File: config.mk
export PLATFORM = ihp-sg13g2
export DESIGN_NAME = cluster_scan_ctrl
export DESIGN_NICKNAME = d
export VERILOG_FILES = /design/src/rtl/cluster_scan_ctrl.sv
export SDC_FILE = /design/constraint.sdc
export NUM_CORES = 1
export LEC_CHECK = 0
export ABC_AREA = 1
export BUFFER_PORTS_ARGS = -buffer_cell sg13g2_buf_2
export CAP_MARGIN = 20
export CORE_ASPECT_RATIO = 1.2
export CORE_UTILIZATION = 50
export DETAILED_ROUTE_END_ITERATION = 12
export GPL_TIMING_DRIVEN = 0
export HOLD_SLACK_MARGIN = 0.05
export PLACE_DENSITY = 0.71
export REMOVE_ABC_BUFFERS = 1
export SETUP_SLACK_MARGIN = 0.3
export SLEW_MARGIN = 40
export SYNTH_ARGS = -nofsm -noshare
export SYNTH_HDL_FRONTEND = slang
export SYNTH_SLANG_ARGS = --single-unit
export TNS_END_PERCENT = 20
File: constraint.sdc
create_clock -name clk -period 4.2 [get_ports clk]
set_clock_uncertainty 0.15 [all_clocks]
set_input_delay 0.21 -clock clk [delete_from_list [all_inputs] [get_ports clk]]
set_output_delay 0.21 -clock clk [all_outputs]
set_load 0.02 [all_outputs]
File: src/rtl/cluster_scan_ctrl.sv
`default_nettype none
// ============================================================================
//  Module   : cluster_scan_ctrl
//  Function : Label-propagation sequencer that groups points into clusters by
//             Manhattan distance over a point memory with dual read ports.
//  Revision : 1.0
// ============================================================================
module cluster_scan_ctrl #(
    parameter int N        = 16,
    parameter int MAX_PASS = 15
) (
    input  logic       clk,
    input  logic       rst,
    input  logic       start,
    input  logic [9:0] eps,
    output logic [3:0] raddr_i,
    output logic [3:0] raddr_j,
    input  logic [7:0] xi,
    input  logic [7:0] yi,
    input  logic [7:0] zi,
    input  logic [7:0] xj,
    input  logic [7:0] yj,
    input  logic [7:0] zj,
    input  logic [3:0] li,
    input  logic [3:0] lj,
    output logic       we,
    output logic [3:0] waddr,
    output logic [3:0] wlabel,
    output logic       busy,
    output logic       done,
    output logic       converged,
    output logic [3:0] pass_cnt
);

    localparam logic [2:0] S_IDLE  = 3'd0;
    localparam logic [2:0] S_INIT  = 3'd1;
    localparam logic [2:0] S_SCAN  = 3'd2;
    localparam logic [2:0] S_CHECK = 3'd3;
    localparam logic [2:0] S_DONE  = 3'd4;

    localparam logic [3:0] c_LAST     = 4'(N - 1);
    localparam logic [3:0] c_LAST_I   = 4'(N - 2);
    localparam logic [3:0] c_MAX_PASS = 4'(MAX_PASS);

    logic [2:0] r_state;
    logic [2:0] w_next;
    logic [3:0] r_k;
    logic [3:0] r_i;
    logic [3:0] r_j;
    logic [9:0] r_eps;
    logic       r_changed;
    logic [3:0] r_pass_cnt;
    logic       r_converged;

    logic [7:0] w_dx;
    logic [7:0] w_dy;
    logic [7:0] w_dz;
    logic [9:0] w_dist;
    logic       w_merge;
    logic       w_last_pair;
    logic       w_more;

    assign w_dx   = (xi >= xj) ? (xi - xj) : (xj - xi);
    assign w_dy   = (yi >= yj) ? (yi - yj) : (yj - yi);
    assign w_dz   = (zi >= zj) ? (zi - zj) : (zj - zi);
    assign w_dist = {2'b00, w_dx} + {2'b00, w_dy} + {2'b00, w_dz};

    assign w_merge     = (w_dist <= r_eps) && (li != lj);
    assign w_last_pair = (r_i == c_LAST_I) && (r_j == c_LAST);
    assign w_more      = r_changed && (r_pass_cnt < c_MAX_PASS);

    always_ff @(posedge clk) begin
        if (rst) begin
            r_state <= S_IDLE;
        end else begin
            r_state <= w_next;
        end
    end

    always_comb begin
        w_next = r_state;
        case (r_state)
            S_IDLE:  if (start) w_next = S_INIT;
            S_INIT:  if (r_k == c_LAST) w_next = S_SCAN;
            S_SCAN:  if (w_last_pair) w_next = S_CHECK;
            S_CHECK: w_next = w_more ? S_SCAN : S_DONE;
            S_DONE:  w_next = S_IDLE;
            default: w_next = S_IDLE;
        endcase
    end

    always_ff @(posedge clk) begin
        if (rst) begin
            r_k         <= 4'd0;
            r_i         <= 4'd0;
            r_j         <= 4'd0;
            r_eps       <= 10'd0;
            r_changed   <= 1'b0;
            r_pass_cnt  <= 4'd0;
            r_converged <= 1'b0;
        end else begin
            case (r_state)
                S_IDLE: begin
                    if (start) begin
                        r_eps       <= eps;
                        r_pass_cnt  <= 4'd0;
                        r_converged <= 1'b0;
                        r_k         <= 4'd0;
                    end
                end
                S_INIT: begin
                    r_k <= r_k + 4'd1;
                    if (r_k == c_LAST) begin
                        r_i        <= 4'd0;
                        r_j        <= 4'd1;
                        r_changed  <= 1'b0;
                        r_pass_cnt <= 4'd1;
                    end
                end
                S_SCAN: begin
                    if (w_merge) begin
                        r_changed <= 1'b1;
                    end
                    // Hold the final pair so the read addresses stay in range during CHECK.
                    if (!w_last_pair) begin
                        if (r_j == c_LAST) begin
                            r_i <= r_i + 4'd1;
                            r_j <= r_i + 4'd2;
                        end else begin
                            r_j <= r_j + 4'd1;
                        end
                    end
                end
                S_CHECK: begin
                    if (w_more) begin
                        r_pass_cnt <= r_pass_cnt + 4'd1;
                        r_changed  <= 1'b0;
                        r_i        <= 4'd0;
                        r_j        <= 4'd1;
                    end else begin
                        r_converged <= ~r_changed;
                    end
                end
                default: begin
                end
            endcase
        end
    end

    always_comb begin
        we     = 1'b0;
        waddr  = 4'd0;
        wlabel = 4'd0;
        busy   = 1'b0;
        done   = 1'b0;
        case (r_state)
            S_INIT: begin
                busy   = 1'b1;
                we     = 1'b1;
                waddr  = r_k;
                wlabel = r_k;
            end
            S_SCAN: begin
                busy = 1'b1;
                if (w_merge) begin
                    we = 1'b1;
                    // The larger label is overwritten so labels only ever decrease.
                    if (li < lj) begin
                        waddr  = r_j;
                        wlabel = li;
                    end else begin
                        waddr  = r_i;
                        wlabel = lj;
                    end
                end
            end
            S_CHECK: busy = 1'b1;
            S_DONE:  done = 1'b1;
            default: begin
            end
        endcase
    end

    assign raddr_i   = r_i;
    assign raddr_j   = r_j;
    assign pass_cnt  = r_pass_cnt;
    assign converged = r_converged;

endmodule
`default_nettype wire

After elaboration in Yosys (flattened, before gate mapping)

Index checks and enable logic that the tools add are counted.

Add/sub/neg operators: 13
Multipliers: 0
Divide/modulo/power cells: 0
$lt $le $gt $ge: 6
Equality and inequality tests: 16
Shift-type cells: 0
Muxes and demuxes: 39
Bitwise operators: 1
Reduce and logical (&&, ||, !) cells: 17

Operators by type and width:

| kind                                               | count |
|---|---|
| two-way mux 4 bit                                  | 14 |
| subtractor 8 bit                                   | 6 |
| case mux 4 bit (3 select lines)                    | 3 |
| greater-or-equal comparator 8 bit                  | 3 |
| two-way mux 8 bit                                  | 3 |
| case mux 4 bit (2 select lines)                    | 3 |
| adder 4 x 1 -> 4 bit (second input constant)       | 4 |
| inequality test 2 bit (second input constant)      | 8 |
| == test 4 bit (second input constant)              | 3 |
| two-way mux 3 bit                                  | 4 |
| case mux 3 bit (4 select lines)                    | 1 |
| AND reduction 4 bit                                | 3 |
| adder 9 x 8 -> 10 bit                              | 1 |
| <= comparator 10 bit                               | 1 |
| adder 8 x 8 -> 9 bit                               | 1 |
| two-way mux 1 bit                                  | 8 |
| == test 3 x 2 -> 1 bit (second input constant)     | 2 |
| AND reduction 3 bit                                | 2 |
| nonzero test 3 bit                                 | 2 |
| AND reduction 5 bit                                | 1 |
| adder 4 x 2 -> 4 bit (second input constant)       | 1 |
| less-than comparator 4 bit                         | 1 |
| less-than comparator 4 bit (second input constant) | 1 |
| inequality test 4 bit                              | 1 |
| other kinds (10)                                   | 15 |

Bits in registers: 31
Latch bits: 0
Memory bits (writable): 0
Bits in read-only memories: 0
Input port bits: 69
Memories kept: 0

Longest topological paths before layout

Word-level depth: 8
Mapped depth: 37
Mapped depth without buffers: 34

Least setup slack after synthesis

No wires, ideal clock.

Kind: input-to-output
Start: input xi[4]
End: output waddr[0]
Arrival time: 2.475 ns
Slack: 1.365 ns
Stages on the path: 29
Path buffers: 3
Cells stage by stage: nor2b_2 -> nor2_2 -> nor2b_2 -> nand2_2 -> nand3_1 -> nand3_1 -> buf_4 -> nand2_2 -> buf_8 -> o21ai_1 -> xnor2_1 -> xor2_1 -> nand2b_2 -> o21ai_1 -> xor2_1 -> nand2_2 -> nand2_2 -> nand2_2 -> nand2_2 -> nand2_2 -> nand2_2 -> nand2_2 -> nand2_2 -> nand2_2 -> a21oi_1 -> nand3_1 -> buf_4 -> nand4_1 -> nand2_1

Cells in the longest elaborated chain, start to end: 8
Elaborated cells on any way between the ends: 10
Those cells by class: 4 x add/sub; 2 x order compare; 3 x mux; 1 x reduce/logical

Ends and longest elaborated chain:

| what                                                                  | line | source |
|---|---|---|
| from (decl)                                                           | 18   | `input logic [7:0] xi,` |
| subtractor 8 bit or greater-or-equal comparator 8 bit (tied branches) | 63   | `assign w_dx = (xi >= xj) ? (xi - xj) : (xj - xi);` |
| two-way mux 8 bit *                                                   | 63   |  |
| adder 8 x 8 -> 9 bit *                                                | 66   | `assign w_dist = {2'b00, w_dx} + {2'b00, w_dy} + {2'b00, w_dz};` |
| adder 9 x 8 -> 10 bit *                                               | 66   |  |
| <= comparator 10 bit *                                                | 68   | `assign w_merge = (w_dist <= r_eps) && (li != lj);` |
| logical AND 1 bit *                                                   | 68   |  |
| two-way mux 4 bit *                                                   | 165  | `if (w_merge) begin` |
| case mux 4 bit (2 select lines) *                                     | 156  | `case (r_state)` |
| to (decl)                                                             | 27   | `output logic [3:0] waddr,` |

Every way passes the cells marked *; elsewhere a longest branch is shown, timed or not.

Worst setup path in the final report

Start: input zi[3]
End: output wlabel[1]

Cells in the longest elaborated chain, start to end: 7
Elaborated cells on any way between the ends: 9
Those cells by class: 3 x add/sub; 2 x order compare; 3 x mux; 1 x reduce/logical

Ends and longest elaborated chain:

| what                                                                  | line | source |
|---|---|---|
| from (decl)                                                           | 20   | `input logic [7:0] zi,` |
| subtractor 8 bit or greater-or-equal comparator 8 bit (tied branches) | 65   | `assign w_dz = (zi >= zj) ? (zi - zj) : (zj - zi);` |
| two-way mux 8 bit *                                                   | 65   |  |
| adder 9 x 8 -> 10 bit *                                               | 66   |  |
| <= comparator 10 bit *                                                | 68   |  |
| logical AND 1 bit *                                                   | 68   |  |
| two-way mux 4 bit *                                                   | 165  |  |
| case mux 4 bit (2 select lines) *                                     | 156  |  |
| to (decl)                                                             | 28   | `output logic [3:0] wlabel,` |

Marks and branches as above.

==> flow_summary.json <==
{
  "drv_fanout": 0,
  "worstSetupPathType": "primary input to output port",
  "post_cts_resized": 0,
  "combPwrFrac_pct": 55.8,
  "drc": 0,
  "nets": 914,
  "ir_worst_vdd_mv": 2.14,
  "hold_viol_final": 0,
  "via_per_inst": 5.46,
  "core-area_sq_um": 14100,
  "cts_buffers": 9,
  "grt_max_degree": 9,
  "placed_cell_area_sq_um": 8330,
  "antenna_found_initial": 0,
  "drtAntennaViolNets": 0,
  "internal-power_uw": 876,
  "timing.final.crit_share_pct": 83.4,
  "nWellTaps": 0,
  "ys_seq_area_share_pct": 20.8,
  "layout-drive-gt1-share_pct": 17.7,
  "setup_tns_ps": 0,
  "ios": 93,
  "maxCapViolations": 0,
  "cp_slowest_cell": "buf_1",
  "crit_family": "simple AND/OR/NAND/NOR gates",
  "hold_end": "r_eps[1]",
  "synth_area_sq_um": 7310,
  "worst_setup_path_end_kind": "output port",
  "vias": 4612,
  "worstPathArrival_ps": 3140,
  "yosys_warnings": 1,
  "final.setup.worst_slack_ps": 697,
  "die_w_microns": 145,
  "synth-seq-cells": 31,
  "yosys.area_share.simple_pct": 40.5,
  "final-setup-viol-count": 0,
  "hold_depth": 3,
  "die_h_microns": 167,
  "cp_max_fo": 8,
  "cts_buffer_depth": 2,
  "post-place-ws_ps": 682,
  "synth_ff_type": "dfrbpq_1",
  "clk_pin_slew_ps": 40,
  "drv_slew": 0,
  "critPathLaunchType": "primary input",
  "run_status": "completed",
  "port_buffers": 92,
  "fin_hold_ws_ps": 64.8,
  "htreeDepth": 3,
  "antenna-diode-count": 0,
  "final_cell_mix": "nand2_1 (134), inv_1 (115), buf_2 (92)",
  "synth_comb_area_leader": "simple AND/OR/NAND/NOR gates",
  "rows": 34,
  "area_growth_pct": 16.8,
  "wire_per_inst_microns": 18.4,
  "fin_crit_ps": 3500,
  "yosysUniqueCellTypes": 31,
  "total_power_mw": 1.49,
  "start_util_pct": 51.7,
  "clock_power_share_pct": 9.9,
  "synth_xor_area_share_pct": 7.95,
  "max_freq_ghz": 0.285,
  "gp_congestion": 0.521,
  "cts.root.buffer_cell": "buf_4",
  "holdCritStartpoint": "eps[1]",
  "grt_use_total_pct": 8.76,
  "drt_wl_total_microns": 15500,
  "clock_latency_ps": 220,
  "synth-compound-area-share_pct": 19.3,
  "post-dp-hpwl_microns": 13400,
  "switching_power_uw": 618,
  "worstHoldPathType": "primary input to register",
  "dieArea_sq_um": 24300,
  "cts_sinks": 31,
  "r2r_end": "raddr_i[3]",
  "grt_pass1_vias": 4459,
  "crit_buf_inv": 7,
  "power.leakage_nw": 378,
  "slowest_delay_ps": 190,
  "rsz0062_at_grt": "false",
  "design_area_sq_um": 8530,
  "worst_slew_pin_slew_ps": 248,
  "syn_area_per_cell_sq_um": 10.4,
  "p_seq_share_pct": 34.3,
  "firstDrtPassIters": 4,
  "cts_tree": "built",
  "overflow": 0,
  "r2r_cells": 14,
  "reg2reg_from": "r_state[0]",
  "synth_mux_area_share_pct": 0,
  "swShare_pct": 41.3,
  "drt_iter0_drc": 320,
  "required_ps": 3840,
  "synth_cells": 703,
  "cpMostUsedCell": "nand2_2",
  "p_per_area_nw_per_um2": 175,
  "max_slew_margin_pct": 90.1,
  "reg2reg_slack_ps": 2230,
  "layout_commonest_cell": "nand2_1",
  "grt_pass1_wl_microns": 25800
}
power by group through the flow:
stage	logic (mW)	clock network [mW]	registers, mW
2_1_floorplan	0.612	0	0.519
3_3_place_gp	0.786	0	0.516
3_5_place_dp	0.824	0	0.517
4_1_cts	0.832	0.153	0.513
5_1_grt	0.935	0.165	0.519
6_report	0.834	0.148	0.512
synthesized netlist by cell type (2+ instances only):
cell,instances,area (sq um)
a21o_1,8,102
and2_1,2,18.1
xnor2_1,26,377
nor3_1,6,54.4
o21ai_1,51,463
inv_1,114,621
dfrbpq_1,31,1520
buf_1,10,72.6
nand2b_2,3,43.5
a22oi_1,6,65.1
a221oi_1,6,87.1
xor2_1,14,203
a21oi_2,2,29.0
nand2b_1,23,209
inv_2,3,21.8
nand3_1,50,454
nor2b_2,3,38.1
nand2_1,134,973
buf_8,2,47.2
nand4_1,14,152
nor2_2,4,43.5
nor2b_1,15,136
nand3b_1,2,25.4
a21oi_1,73,662
buf_4,4,58.1
nand2_2,32,348
nor2_1,61,443
state kept, by name, indices dropped and copies added (netlist names):
signal / count
r_eps: 10
pass_cnt: 4
r_k: 4
raddr_i: 4
raddr_j: 4
r_state: 3
converged: 1
r_changed: 1
layer usage:
metal   up-vias  wire [microns]  GRT usage [%]
Metal4        0             582          0.133
Metal3      105            5570           11.4
Metal2     1985            9400           25.4
Metal1     2522               -              -
Metal5        -               0              0
final cells by class:
class / instances / area, sq um
Fill cell: 853 / 5590
Sequential cell: 31 / 1520
Timing Repair Buffer: 117 / 1050
Clock inverter: 1 / 5.44
Clock buffer: 9 / 131
Tie cell: 31 / 225
Multi-Input combinational cell: 537 / 4950
Inverter: 118 / 653
worst max path at each step:
| stage | from | cells past startpoint | to |
|---|---|---|---|
| 2_1_floorplan | xi[4] | 27 | waddr[0] |
| 3_3_place_gp | xi[4] | 29 | we |
| 3_5_place_dp | xi[2] | 33 | we |
| 4_1_cts | xi[2] | 33 | we |
| 5_1_grt | zi[3] | 37 | we |
| 6_report | zi[3] | 37 | wlabel[1] |
cells by family (layout without fill, tap and decap cells):
group           count (synthesis)  after routing
other cells                     1             31
xor+xnor                       40             40
flops                          31             31
buf+inv                       134            245
compound gates                146            146
simple gates                  351            351
metrics by stage:
step / utilization [%] / std cells
6_report: 60.4 / 844
5_1_grt: 60.4 / 844
4_1_cts: 60.4 / 843
2_1_floorplan: - / 717
3_5_place_dp: 58.9 / 829
3_3_place_gp: 57.9 / 809
timing repair:
action	CTS	global route
setup endpoints to repair	0	7
hold buffers	4	0
setup buffers	0	1
endpoints found under the hold margin	4	0
worst reg2reg max path, delay by kind of cell, from the launching register on:
kind                   cells  stage delay [ps]
AO/OA/AOI/OAI              5              630
buffers and inverters      4              340
flip-flops                 1              210
AND/OR/NAND/NOR            5              520
(Power assumes the default switching activity.)
